### config.mk
export PLATFORM = ihp-sg13g2
export DESIGN_NAME = am2301_frame_decoder
export DESIGN_NICKNAME = d
export VERILOG_FILES = /design/src/rtl/am2301_frame_decoder.sv
export SDC_FILE = /design/constraint.sdc
export NUM_CORES = 1
export LEC_CHECK = 0
export ABC_AREA = 0
export BUFFER_PORTS_ARGS = -buffer_cell sg13g2_buf_2
export CELL_PAD_IN_SITES_DETAIL_PLACEMENT = 1
export CELL_PAD_IN_SITES_GLOBAL_PLACEMENT = 1
export CORE_MARGIN = 20
export CORE_UTILIZATION = 49
export DETAILED_ROUTE_END_ITERATION = 12
export PLACE_DENSITY_LB_ADDON = 0.12
export SYNTH_ARGS = -nofsm -noshare
export SYNTH_HDL_FRONTEND = slang
export SYNTH_SLANG_ARGS = --single-unit
### constraint.sdc
create_clock -name csi_MCLK_clk -period 3 [get_ports csi_MCLK_clk]
set_input_delay 0.15 -clock csi_MCLK_clk [delete_from_list [all_inputs] [get_ports csi_MCLK_clk]]
set_output_delay 0.15 -clock csi_MCLK_clk [all_outputs]
set_load 0.1 [all_outputs]
### src/rtl/am2301_frame_decoder.sv
// Host-side transaction engine for AM2301/DHT-class single-wire sensors:
// wake-up pulse, acknowledge tracking, 40-bit pulse-width decode and checksum.
module am2301_frame_decoder #(
    parameter int CLK_PER_US     = 133,
    parameter int START_LOW_US   = 1000,
    parameter int BIT1_THRESH_US = 50,
    parameter int TIMEOUT_US     = 200
) (
    input  logic        csi_MCLK_clk,
    input  logic        rsi_MRST_reset_n,
    input  logic        start,
    input  logic        sda_in,
    output logic        sda_oe,
    output logic        busy,
    output logic [15:0] humidity,
    output logic [15:0] temperature,
    output logic        frame_valid,
    output logic        error,
    output logic [1:0]  err_code
);

    localparam int              DIV_W     = (CLK_PER_US > 1) ? $clog2(CLK_PER_US) : 1;
    localparam logic [DIV_W-1:0] DIV_MAX  = DIV_W'(CLK_PER_US - 1);
    localparam logic [15:0]     START_LOW = 16'(START_LOW_US);
    localparam logic [15:0]     THRESH    = 16'(BIT1_THRESH_US);
    localparam logic [15:0]     TIMEOUT   = 16'(TIMEOUT_US);

    typedef enum logic [2:0] {
        S_IDLE     = 3'd0,
        S_HOST_LOW = 3'd1,
        S_HOST_REL = 3'd2,
        S_ACK_LOW  = 3'd3,
        S_ACK_HIGH = 3'd4,
        S_BIT_LOW  = 3'd5,
        S_BIT_HIGH = 3'd6,
        S_CHECK    = 3'd7
    } state_t;

    function automatic logic checksum_ok(input logic [39:0] f);
        logic [7:0] sum;
        sum = f[39:32] + f[31:24] + f[23:16] + f[15:8];
        return (sum == f[7:0]);
    endfunction

    logic             r_sync1, r_sda_s, r_sda_d;
    logic [DIV_W-1:0] r_div;
    logic [15:0]      r_phase;
    state_t           r_state;
    logic [5:0]       r_bit_cnt;
    logic [39:0]      r_shift;
    logic             r_sda_oe, r_busy, r_fv, r_err;
    logic [15:0]      r_hum, r_temp;
    logic [1:0]       r_err_code;

    state_t           w_state_next;
    logic             w_rise, w_fall, w_tick, w_timeout, w_sum_ok, w_accept;
    logic             w_abort;
    logic [1:0]       w_abort_code;
    logic             w_sda_oe_next, w_busy_next, w_fv_next;

    assign w_rise    = r_sda_s & ~r_sda_d;
    assign w_fall    = ~r_sda_s & r_sda_d;
    assign w_tick    = (r_div == DIV_MAX);
    assign w_timeout = (r_phase > TIMEOUT);
    assign w_sum_ok  = checksum_ok(r_shift);
    assign w_accept  = (r_state == S_IDLE) && start;

    // Pad synchronizer and one-cycle delayed copy for edge detection; idles high like the bus
    always_ff @(posedge csi_MCLK_clk or negedge rsi_MRST_reset_n) begin
        if (!rsi_MRST_reset_n) begin
            r_sync1 <= 1'b1;
            r_sda_s <= 1'b1;
            r_sda_d <= 1'b1;
        end else begin
            r_sync1 <= sda_in;
            r_sda_s <= r_sync1;
            r_sda_d <= r_sda_s;
        end
    end

    // Free-running microsecond divider and per-state elapsed-time counter
    always_ff @(posedge csi_MCLK_clk or negedge rsi_MRST_reset_n) begin
        if (!rsi_MRST_reset_n) begin
            r_div   <= '0;
            r_phase <= 16'd0;
        end else begin
            r_div <= w_tick ? '0 : r_div + DIV_W'(1);
            if (w_state_next != r_state) begin
                r_phase <= 16'd0;
            end else if (w_tick && (r_phase != 16'hFFFF)) begin
                r_phase <= r_phase + 16'd1;
            end else begin
                r_phase <= r_phase;
            end
        end
    end

    // State register
    always_ff @(posedge csi_MCLK_clk or negedge rsi_MRST_reset_n) begin
        if (!rsi_MRST_reset_n) begin
            r_state <= S_IDLE;
        end else begin
            r_state <= w_state_next;
        end
    end

    // Next-state and abort decode; an edge always takes priority over a timeout
    always_comb begin
        w_state_next = r_state;
        w_abort      = 1'b0;
        w_abort_code = 2'd0;
        case (r_state)
            S_IDLE: begin
                if (start) w_state_next = S_HOST_LOW;
                else       w_state_next = S_IDLE;
            end
            S_HOST_LOW: begin
                if (r_phase == START_LOW) w_state_next = S_HOST_REL;
                else                      w_state_next = S_HOST_LOW;
            end
            S_HOST_REL: begin
                if (w_fall) begin
                    w_state_next = S_ACK_LOW;
                end else if (w_timeout) begin
                    w_state_next = S_IDLE;
                    w_abort      = 1'b1;
                    w_abort_code = 2'd1;
                end else begin
                    w_state_next = S_HOST_REL;
                end
            end
            S_ACK_LOW, S_ACK_HIGH, S_BIT_LOW, S_BIT_HIGH: begin
                if ((r_state == S_ACK_LOW) && w_rise) begin
                    w_state_next = S_ACK_HIGH;
                end else if ((r_state == S_ACK_HIGH) && w_fall) begin
                    w_state_next = S_BIT_LOW;
                end else if ((r_state == S_BIT_LOW) && w_rise) begin
                    w_state_next = S_BIT_HIGH;
                end else if ((r_state == S_BIT_HIGH) && w_fall) begin
                    w_state_next = (r_bit_cnt == 6'd39) ? S_CHECK : S_BIT_LOW;
                end else if (w_timeout) begin
                    w_state_next = S_IDLE;
                    w_abort      = 1'b1;
                    w_abort_code = 2'd2;
                end else begin
                    w_state_next = r_state;
                end
            end
            S_CHECK: begin
                w_state_next = S_IDLE;
                if (!w_sum_ok) begin
                    w_abort      = 1'b1;
                    w_abort_code = 2'd3;
                end else begin
                    w_abort      = 1'b0;
                end
            end
            default: begin
                w_state_next = S_IDLE;
            end
        endcase
    end

    // Output decode from the upcoming state so the registered outputs line up with it
    always_comb begin
        w_sda_oe_next = (w_state_next == S_HOST_LOW);
        w_busy_next   = (w_state_next != S_IDLE);
        w_fv_next     = (r_state == S_CHECK) && w_sum_ok;
    end

    // Frame shift register and bit counter, cleared when a new transaction starts
    always_ff @(posedge csi_MCLK_clk or negedge rsi_MRST_reset_n) begin
        if (!rsi_MRST_reset_n) begin
            r_shift   <= 40'd0;
            r_bit_cnt <= 6'd0;
        end else if (w_accept) begin
            r_shift   <= 40'd0;
            r_bit_cnt <= 6'd0;
        end else if ((r_state == S_BIT_HIGH) && w_fall) begin
            r_shift   <= {r_shift[38:0], (r_phase >= THRESH)};
            r_bit_cnt <= (r_bit_cnt == 6'd39) ? 6'd0 : r_bit_cnt + 6'd1;
        end else begin
            r_shift   <= r_shift;
            r_bit_cnt <= r_bit_cnt;
        end
    end

    // Registered host outputs, result latch and error reporting
    always_ff @(posedge csi_MCLK_clk or negedge rsi_MRST_reset_n) begin
        if (!rsi_MRST_reset_n) begin
            r_sda_oe   <= 1'b0;
            r_busy     <= 1'b0;
            r_fv       <= 1'b0;
            r_err      <= 1'b0;
            r_err_code <= 2'd0;
            r_hum      <= 16'd0;
            r_temp     <= 16'd0;
        end else begin
            r_sda_oe <= w_sda_oe_next;
            r_busy   <= w_busy_next;
            r_fv     <= w_fv_next;
            r_err    <= w_abort;
            if (w_accept)     r_err_code <= 2'd0;
            else if (w_abort) r_err_code <= w_abort_code;
            else              r_err_code <= r_err_code;
            if (w_fv_next) begin
                r_hum  <= r_shift[39:24];
                r_temp <= r_shift[23:8];
            end else begin
                r_hum  <= r_hum;
                r_temp <= r_temp;
            end
        end
    end

    assign sda_oe      = r_sda_oe;
    assign busy        = r_busy;
    assign humidity    = r_hum;
    assign temperature = r_temp;
    assign frame_valid = r_fv;
    assign error       = r_err;
    assign err_code    = r_err_code;

endmodule
==> metrics.log, run 1 <==
INFO  metric run_status = finished, violations left
INFO  metric failed_checks = max-fanout violations
INFO  metric cap_violations = 0
INFO  metric metal2_layer_wirelength_in_the_final_routing = 12,400 um
INFO  metric synth_cell_types = 31
INFO  metric synth.yosys.warnings = 1
INFO  metric number_of_antenna_violations_at_the_first_check_in_global_routing = 0
INFO  metric floorplan.core_area = 22,500 um2
INFO  metric source_of_the_worst_register_to_register_timing_path = r_shift[25]$_DFFE_PN0P_
INFO  metric power = 4.20 mW
INFO  metric floorplan.die_area = 37,200 um2
INFO  metric reg2regPathDepth = 13
INFO  metric grt_pass1_wl = 34,900 um
INFO  metric tritoncts_clock_tree = built
INFO  metric cts-buffers-inserted = 49
INFO  metric path_max_fanout = 8
INFO  metric insertion_delay = 370 ps
INFO  metric power.static_leakage = 607 nW
INFO  metric fanout_violations = 1
INFO  metric timing.critical_path.from = r_shift[25]$_DFFE_PN0P_
INFO  metric kind_of_launch_point_of_the_worst_setup_path = register
INFO  metric crit-reg2reg-capture = temperature[15]$_DFFE_PN0P_
INFO  metric dpl-instance-area = 11,600 um2
INFO  metric setup_viol = 0
INFO  metric synthToLayoutAreaGrowth = 15.6%
INFO  metric finalCriticalPeriod = 2700 ps
INFO  metric maxClockFrequency = 371 MHz
INFO  metric hold_path.class = primary input to asynchronous set/reset pin
INFO  metric grt_overflow_total = 0
INFO  metric ir_worst_vdd = 8.11 mV
INFO  metric end_kind = register
INFO  metric initial_utilization = 50.9%
INFO  metric clock_path_buffers = 3
INFO  metric synth_seq_cells = 114
INFO  metric dp.cells = 725
INFO  metric postLayoutSetupSlackWorst = 304 ps
INFO  metric layout_commonest_cell = sg13g2_dfrbpq_1
INFO  metric timing_worst_slew_pin_value = 377 ps
INFO  metric finish.cell_count_without_fillers = 789
INFO  metric synth_fp_nets = 684
INFO  metric num_io_pins = 42
INFO  metric timing.setup.tns = 0 ps
INFO  metric worst_ep_required = 3250 ps
INFO  metric avgSynthCellArea = 16.8 um2
INFO  metric final_layout_size_suffix_gt1_share = 11.9%
INFO  metric comb_power_share = 0.7%
INFO  metric critPathArrivalTime = 2940 ps
INFO  metric relSlewSlack = 85.0%
INFO  metric fraction_of_synthesized_cell_area_taken_by_the_top_area_cell_type = 48.8%
INFO  metric final.period_utilization = 89.9%
INFO  metric track_usage = 8.04%
INFO  metric final_stage_net_count = 781
INFO  metric clockRootBuffer = sg13g2_buf_8
INFO  metric rows = 39
INFO  metric post_synth_main_area_contributors = sg13g2_dfrbpq_1 (49%), sg13g2_xnor2_1 (6.8%), sg13g2_mux2_1 (6.3%)
INFO  metric wl_per_cell = 27.3 um
INFO  metric postRouteWirelength = 21,500 um
INFO  metric post_cts_resize_count = 0
INFO  metric seq_area_frac_synth = 48.8%
INFO  metric die_width = 193 um
INFO  metric tapCellCount = 0
INFO  metric detail-route-antenna-nets = 0
INFO  metric rsz0062_at_grt = no
INFO  metric drt_first_iter_violations = 250
INFO  metric cts_num_sinks = 114
INFO  metric pwr-share-clk = 52.7%
INFO  metric dr.pass1.iters = 5
INFO  metric detailroute.via_count = 5,084
INFO  metric metal4_length = 472 um
INFO  metric clkTransAtPathRegs = 20 ps
INFO  metric maximum_number_of_pins_on_one_net_before_global_route_repair = 17
INFO  metric htree_num_levels = 5
INFO  metric number_of_global_route_vias_before_repair = 5,348
INFO  metric avgViaCountPerCell = 6.44
INFO  metric clock_skew = 6.74 ps
INFO  metric timing.critical_path.cells = buf_1 > o21ai_1 > a221oi_1 > xnor2_1 > nor4_1 > nor3_1 > o21ai_1 > mux2_1 > or4_1 > or3_1 > buf_2 > buf_4 > mux2_1
INFO  metric drt_drc_violations_left = 0
INFO  metric layout.core_utilization = 58.8%
INFO  metric layout_common_cells = sg13g2_dfrbpq_1 (114), sg13g2_o21ai_1 (69), sg13g2_inv_1 (67)
INFO  metric finalWeightedCongestion = 0.483
INFO  metric port_buffers = 41
INFO  metric seq_power_share = 46.6%
INFO  metric design_area = 13,200 um2
INFO  metric n_antenna_cell = 0
INFO  metric power_per_cell_area = 317 nW/um2
INFO  metric crit_path_max_incr_delay = 290 ps
INFO  metric timing.critical_path.to = temperature[15]$_DFFE_PN0P_
INFO  metric fillerInstances = 1,411
INFO  metric mappedNetlistArea = 11,500 um2
INFO  metric cellInternalPower = 3.55 mW
INFO  metric dp_worst_setup_slack = 321 ps
INFO  metric crit_type = register to register
INFO  metric ctsHoldBuffers = 1
INFO  metric syn_inst = 680
INFO  metric worst_slack_on_hold_paths = 33.9 ps
INFO  metric crit_slowest_cell = sg13g2_or3_1
INFO  metric slew_viol_final = 0
INFO  metric number_of_setup_buffers_added_after_cts = 0
INFO  metric netlist.top_cell.by_area = sg13g2_dfrbpq_1
INFO  metric rrSetupSlack = 300 ps
INFO  metric floorplan_die_height = 193 um
INFO  metric power.share.switching = 15.4%
INFO  metric hold_fails_final_rpt = 0
INFO  metric detailedPlacementHpwl = 15,900 um
INFO  metric metal3RoutedLength = 8700 um
INFO  metric netSwitchingPower = 0.646 mW
## worst min-delay path by stage
stage	from	end	cells after the start
finish	rsi_MRST_reset_n	r_phase[11]$_DFFE_PN0P_	1
global route	rsi_MRST_reset_n	r_phase[11]$_DFFE_PN0P_	1
CTS	start	sda_oe$_DFF_PN0_	3
detailed placement	r_sync1$_DFF_PN1_	r_sda_s$_DFF_PN1_	0
global placement	r_sync1$_DFF_PN1_	r_sda_s$_DFF_PN1_	0
floorplan	r_sync1$_DFF_PN1_	r_sda_s$_DFF_PN1_	0
## worst max-delay path, delay by kind of cell (launching register included)
| kind | cells | cell delay, ps |
|---|---|---|
| buffers and inverters | 3 | 430 |
| xor gates and xnor gates | 1 | 170 |
| muxes | 2 | 340 |
| AOI/OAI and AO/OA | 3 | 510 |
| DFF | 1 | 250 |
| and+or+nand+nor | 4 | 870 |
## cell type report
cell class / count / area, um2 / area share [%]
multi-input cells: 461 / 4980 / 37.6
clock buffers: 49 / 1500 / 11.4
flip-flops and latches: 114 / 5580 / 42.2
clock inverters: 14 / 76.2 / 0.575
inverters: 53 / 288 / 2.18
repair buffers: 98 / 811 / 6.12
## cell usage after synthesis
cell type        number
sg13g2_xnor2_1       54
sg13g2_a21oi_1       24
sg13g2_o21ai_1       69
sg13g2_nand4_1        7
sg13g2_inv_1         53
sg13g2_a21o_1         3
sg13g2_buf_16         3
sg13g2_or3_1          3
sg13g2_and2_1        17
sg13g2_or2_1          9
sg13g2_nor4_1        14
sg13g2_buf_8          5
sg13g2_buf_4          3
sg13g2_dfrbpq_1     114
sg13g2_nor2_1        53
sg13g2_and3_1         7
sg13g2_nand3_1       57
sg13g2_and4_1         6
sg13g2_nand2b_1       7
sg13g2_buf_2          4
sg13g2_nand3b_1       3
sg13g2_nor3_1        20
sg13g2_mux2_1        40
sg13g2_buf_1         37
sg13g2_nor2b_1        6
sg13g2_a22oi_1        4
sg13g2_a221oi_1      10
sg13g2_nand2_1       31
sg13g2_nor4_2         1
sg13g2_or4_1          4
sg13g2_xor2_1        12
## metal layers
metal,global-route usage [%],vias to the layer above,share of wire [%]
Metal5,0,-,0
Metal4,0.0605,0,2.2
Metal2,21.7,2384,57
Metal3,11.5,82,40
Metal1,-,2618,-
## power by group through the flow
stage / clock (mW) / combinational (mW) / sequential [mW]
3_5_place_dp: 0 / 0.0289 / 1.97
6_report: 2.21 / 0.0289 / 1.96
3_3_place_gp: 0 / 0.0277 / 1.97
5_1_grt: 2.32 / 0.0323 / 1.96
4_1_cts: 2.24 / 0.0298 / 1.96
2_1_floorplan: 0 / 0.00201 / 1.97
## state kept, by name, indices dropped and copies added, names as in the netlist, 2 cells and up
signal,flops
err_code,2
humidity,16
r_bit_cnt,6
r_div,8
r_phase,16
r_shift,40
r_state,3
temperature,16
## cell families after synthesis
logic type | synth area share (%)
xor gates and xnor gates | 8.37
AOI/OAI and AO/OA | 9.35
DFF | 48.8
muxes | 6.34
buffers and inverters | 7.78
and+or+nand+nor | 19.4
Power figures use the tool's default switching activity.
==> inputs of run 2 (changes only) <==
--- a/config.mk
+++ b/config.mk
@@ -9,10 +9,12 @@
 export BUFFER_PORTS_ARGS = -buffer_cell sg13g2_buf_2
 export CELL_PAD_IN_SITES_DETAIL_PLACEMENT = 1
 export CELL_PAD_IN_SITES_GLOBAL_PLACEMENT = 1
-export CORE_MARGIN = 20
+export CORE_MARGIN = 24
 export CORE_UTILIZATION = 49
 export DETAILED_ROUTE_END_ITERATION = 12
+export GPL_ROUTABILITY_DRIVEN = 1
 export PLACE_DENSITY_LB_ADDON = 0.12
+export SLEW_MARGIN = 40
 export SYNTH_ARGS = -nofsm -noshare
 export SYNTH_HDL_FRONTEND = slang
 export SYNTH_SLANG_ARGS = --single-unit
==> metrics.log, run 2 (synthesis results as in run 1) <==
INFO  metric drt_drc_violations_left = 0
INFO  metric hold_path.class = primary input to asynchronous set/reset pin
INFO  metric htree_num_levels = 5
INFO  metric die_width = 201 um
INFO  metric setup_viol = 0
INFO  metric grt_pass1_wl = 35,600 um
INFO  metric cap_violations = 0
INFO  metric relSlewSlack = 86.3%
INFO  metric kind_of_launch_point_of_the_worst_setup_path = register
INFO  metric cts_num_sinks = 114
INFO  metric maximum_number_of_pins_on_one_net_before_global_route_repair = 17
INFO  metric ir_worst_vdd = 6.70 mV
INFO  metric path_max_fanout = 8
INFO  metric timing_worst_slew_pin_value = 345 ps
INFO  metric hold_fails_final_rpt = 0
INFO  metric clock_path_buffers = 3
INFO  metric layout_common_cells = sg13g2_dfrbpq_1 (114), sg13g2_o21ai_1 (69), sg13g2_inv_1 (67)
INFO  metric fillerInstances = 1,430
INFO  metric insertion_delay = 370 ps
INFO  metric port_buffers = 41
INFO  metric worst_slack_on_hold_paths = 17.0 ps
INFO  metric clock_skew = 7.45 ps
INFO  metric grt_overflow_total = 0
INFO  metric avgViaCountPerCell = 6.43
INFO  metric detail-route-antenna-nets = 0
INFO  metric postLayoutSetupSlackWorst = 287 ps
INFO  metric detailroute.via_count = 5,102
INFO  metric maxClockFrequency = 369 MHz
INFO  metric tapCellCount = 0
INFO  metric tritoncts_clock_tree = built
INFO  metric track_usage = 7.59%
INFO  metric run_status = finished, violations left
INFO  metric grt_metal4_use = 0.0887%
INFO  metric floorplan_die_height = 201 um
INFO  metric dr.pass1.iters = 5
INFO  metric finalCriticalPeriod = 2710 ps
INFO  metric end_kind = register
INFO  metric final_layout_size_suffix_gt1_share = 11.6%
INFO  metric clkTransAtPathRegs = 30 ps
INFO  metric floorplan.die_area = 40,400 um2
INFO  metric finalWeightedCongestion = 0.478
INFO  metric critPathArrivalTime = 2960 ps
INFO  metric max_flop_register = r_shift
INFO  metric postRouteWirelength = 22,000 um
INFO  metric layout.core_utilization = 58.9%
INFO  metric power.static_leakage = 602 nW
INFO  metric slew_viol_final = 0
INFO  metric detailedPlacementHpwl = 16,300 um
INFO  metric n_antenna_cell = 0
INFO  metric metal3_usage = 10.5%
INFO  metric crit_type = register to register
INFO  metric rsz0062_at_grt = no
INFO  metric power_per_cell_area = 317 nW/um2
INFO  metric ff_latch_area = 5580 um2
INFO  metric cts-buffers-inserted = 49
INFO  metric rows = 39
INFO  metric floorplan.core_area = 22,500 um2
INFO  metric fanout_violations = 1
INFO  metric drt_first_iter_violations = 229
INFO  metric worst_ep_required = 3250 ps
INFO  metric number_of_antenna_violations_at_the_first_check_in_global_routing = 0
INFO  metric failed_checks = max-fanout violations
INFO  metric timing.setup.tns = 0 ps
INFO  metric final.period_utilization = 90.4%
INFO  metric clockRootBuffer = sg13g2_buf_8
INFO  metric area_of_the_multi_input_gates = 4980 um2
INFO  metric layout_commonest_cell = sg13g2_dfrbpq_1
INFO  metric final_stage_net_count = 785
INFO  metric grt_use_metal2 = 20.9%
INFO  metric initial_utilization = 50.9%
INFO  metric number_of_global_route_vias_before_repair = 5,409
INFO  metric largest_register_ffs = 40
INFO  metric grt_most_used_layer = Metal2
INFO  metric wl_per_cell = 27.7 um
INFO  metric num_io_pins = 42
INFO  metric dp_worst_setup_slack = 306 ps
INFO  metric synthToLayoutAreaGrowth = 15.8%
==> run 2: cell types whose count changed in the layout (fill, tap and decap cells not counted), sizes merged <==
cell | previous run | this run
buf | 146 | 150
==> run 2: final timing paths <==
check                                        start                          to  slack [ps]  cells past startpoint
setup reg to reg           r_shift[17]$_DFFE_PN0P_  temperature[5]$_DFFE_PN0P_         290                     12
hold / removal                    rsi_MRST_reset_n    r_bit_cnt[2]$_DFFE_PN0P_          20                      1
min in group csi_MCLK_clk                    start            sda_oe$_DFF_PN0_          30                      3
hold reg to reg                  r_sync1$_DFF_PN1_           r_sda_s$_DFF_PN1_         190                      0
setup / recovery           r_shift[17]$_DFFE_PN0P_  temperature[5]$_DFFE_PN0P_         290                     12
max in group asynchronous         rsi_MRST_reset_n      r_shift[7]$_DFFE_PN0P_        2230                      4
==> run 2: final cells by class <==
cell class,instances,share of cell area (%)
clock buffers,49,11.3
clock inverters,14,0.575
inverters,53,2.18
multi-input cells,461,37.5
flip-flops and latches,114,42.1
repair buffers,102,6.27
==> run 2: power breakdown <==
part           switching, mW  total, mW  internal, mW
clock                  0.622       2.21          1.59
combinational         0.0229     0.0292       0.00624
sequential           0.00102       1.96          1.96
total                  0.646       4.20          3.55
==> run 2: through the flow <==
stage               power, mW  std cells  instance area, um2
finish                   4.20        793               13300
global placement         2.00        729               11700
CTS                      4.22        793               13300
detailed placement       2.00        729               11700
floorplan                1.97        680               11500
global route             4.31        793               13300
==> run 2: critical path, stage by stage, from the launching register on <==
cell             delay [ps]
sg13g2_dfrbpq_1         260
sg13g2_xnor2_1          180
sg13g2_xnor2_1          290
sg13g2_mux2_1           250
sg13g2_nor3_1           180
sg13g2_nor3_1           110
sg13g2_o21ai_1          180
sg13g2_mux2_1           200
sg13g2_or4_1            250
sg13g2_or3_1            270
sg13g2_buf_1            160
sg13g2_buf_4            130
sg13g2_mux2_1           140
==> run 2: metal layers <==
layer,up-vias,wire (um)
Metal5,-,6
Metal3,78,8400
Metal1,2632,-
Metal4,2,396
Metal2,2390,13200
==> run 2: repair_timing <==
action,4_1_cts,5_1_grt
setup buffers,0,0
hold buffers,1,0
endpoints found under the hold margin,1,0
endpoints found under the setup margin,0,0
resized for setup,0,0
==> inputs of run 3 (changes only) <==
--- a/config.mk
+++ b/config.mk
@@ -9,6 +9,7 @@
 export BUFFER_PORTS_ARGS = -buffer_cell sg13g2_buf_2
 export CELL_PAD_IN_SITES_DETAIL_PLACEMENT = 1
 export CELL_PAD_IN_SITES_GLOBAL_PLACEMENT = 1
+export CORE_ASPECT_RATIO = 0.5
 export CORE_MARGIN = 24
 export CORE_UTILIZATION = 49
 export DETAILED_ROUTE_END_ITERATION = 12
==> metrics.log, run 3 (synthesis results as in run 1) <==
INFO  metric run_status = finished, violations left
INFO  metric failed_checks = max-fanout violations
INFO  metric maximum_number_of_pins_on_one_net_before_global_route_repair = 17
INFO  metric crit_path_frequent_cell = sg13g2_mux2_1
INFO  metric floorplan.die_area = 41,200 um2
INFO  metric critPathArrivalTime = 3000 ps
INFO  metric crit_path_max_incr_delay = 280 ps
INFO  metric fanout_violations = 1
INFO  metric postRouteWirelength = 21,500 um
INFO  metric detailedPlacementHpwl = 15,800 um
INFO  metric clockRootBuffer = sg13g2_buf_8
INFO  metric detail-route-antenna-nets = 0
INFO  metric num_io_pins = 42
INFO  metric detailroute.via_count = 5,021
INFO  metric cts_num_sinks = 114
INFO  metric timing.setup.tns = 0 ps
INFO  metric floorplan_die_height = 156 um
INFO  metric grt_overflow_total = 0
INFO  metric dr.pass1.iters = 4
INFO  metric power = 4.20 mW
INFO  metric drt_drc_violations_left = 0
INFO  metric timing_worst_slew_pin_value = 356 ps
INFO  metric slew_viol_final = 0
INFO  metric number_of_antenna_violations_at_the_first_check_in_global_routing = 0
INFO  metric critPathTopFamily = simple AND/OR/NAND/NOR gates
INFO  metric tritoncts_clock_tree = built
INFO  metric grt_use_metal2 = 18.3%
INFO  metric maxClockFrequency = 363 MHz
INFO  metric die_width = 264 um
INFO  metric path_max_fanout = 8
INFO  metric hold_path.class = primary input to asynchronous set/reset pin
INFO  metric max_flop_register = r_shift
INFO  metric power_per_cell_area = 318 nW/um2
INFO  metric wl_per_cell = 27.3 um
INFO  metric port_buffers = 41
INFO  metric worst_ep_required = 3240 ps
INFO  metric synthToLayoutAreaGrowth = 15.5%
INFO  metric grt_pass1_wl = 35,100 um
INFO  metric number_of_setup_buffers_added_after_cts = 0
INFO  metric layout_common_cells = sg13g2_dfrbpq_1 (114), sg13g2_o21ai_1 (69), sg13g2_inv_1 (67)
INFO  metric clkTransAtPathRegs = 20 ps
INFO  metric final_layout_size_suffix_gt1_share = 11.9%
INFO  metric ir_worst_vdd = 3.01 mV
INFO  metric finalCriticalPeriod = 2750 ps
INFO  metric largest_register_ffs = 40
INFO  metric timing.critical_path.cells = xnor2_1 > xnor2_1 > mux2_1 > nor3_1 > nor3_1 > o21ai_1 > mux2_1 > or4_1 > or3_1 > buf_2 > buf_2 > mux2_1
INFO  metric clock_skew = 5.68 ps
INFO  metric end_kind = register
INFO  metric kind_of_launch_point_of_the_worst_setup_path = register
INFO  metric rows = 27
INFO  metric setup_viol = 0
INFO  metric cts-buffers-inserted = 49
INFO  metric crit_buf_inv = 2
INFO  metric metal3_usage = 10.9%
INFO  metric cap_violations = 0
INFO  metric tapCellCount = 0
INFO  metric crit_slowest_cell = sg13g2_xnor2_1
INFO  metric final.period_utilization = 91.8%
INFO  metric finalWeightedCongestion = 0.489
INFO  metric final_stage_net_count = 779
INFO  metric avgViaCountPerCell = 6.38
INFO  metric htree_num_levels = 5
INFO  metric floorplan.core_area = 22,000 um2
INFO  metric clock_path_buffers = 3
INFO  metric layout_commonest_cell = sg13g2_dfrbpq_1
INFO  metric insertion_delay = 360 ps
INFO  metric grt_most_used_layer = Metal2
INFO  metric rsz0062_at_grt = no
INFO  metric grt_metal4_use = 0%
INFO  metric relSlewSlack = 85.8%
INFO  metric track_usage = 7.10%
INFO  metric number_of_global_route_vias_before_repair = 5,441
INFO  metric crit_type = register to register
INFO  metric n_antenna_cell = 0
INFO  metric power.static_leakage = 576 nW
INFO  metric hold_fails_final_rpt = 0
INFO  metric drt_first_iter_violations = 234
INFO  metric initial_utilization = 52.0%
[run 3: path summary, 6_finish.rpt]
kind	cells after the start	to	slack (ps)	startpoint
max in group asynchronous	4	r_shift[8]$_DFFE_PN0P_	2170	rsi_MRST_reset_n
worst min register to register	0	r_sda_s$_DFF_PN1_	200	r_sync1$_DFF_PN1_
worst max register to register	12	humidity[14]$_DFFE_PN0P_	250	r_shift[9]$_DFFE_PN0P_
min in group csi_MCLK_clk	3	sda_oe$_DFF_PN0_	50	start
worst max-delay path	12	humidity[14]$_DFFE_PN0P_	250	r_shift[9]$_DFFE_PN0P_
worst min-delay path	1	r_sync1$_DFF_PN1_	40	rsi_MRST_reset_n
[run 3: where the power goes]
| group | total (mW) | switching (mW) | internal (mW) |
|---|---|---|---|
| Combinational | 0.0285 | 0.0224 | 0.00606 |
| Clock | 2.22 | 0.625 | 1.59 |
| Sequential | 1.96 | 0.000947 | 1.96 |
| Total | 4.20 | 0.649 | 3.55 |
[run 3: metrics by stage]
step	cells	util [%]	hold slack [ps]	instance area (um2)	setup slack [ps]
after floorplan	680	-	184	11500	805
after global placement	723	52.7	185	11600	377
after detailed placement	723	52.7	189	11600	251
after CTS	787	59.9	31.8	13200	227
after global routing	787	60.0	39.9	13200	28.7
final	787	60.0	36.7	13200	246
[run 3: timing repair]
action / CTS / global route
gates resized for setup: 0 / 1
hold buffers: 1 / 0
endpoints found under the setup margin: 0 / 8
hold endpoints to repair: 1 / 0
[run 3: final cells by class]
type,instances,area [um2]
Sequential cell,114,5580
Clock buffer,49,1500
Fill cell,1382,8820
Inverter,53,288
Timing Repair Buffer,96,784
Clock inverter,14,76.2
Multi-Input combinational cell,461,4990
[run 3: routing by layer]
layer   vias to the layer above  wire length, um
Metal5                        -                0
Metal4                        0              242
Metal3                       57             9100
Metal2                     2348            12100
Metal1                     2616                -
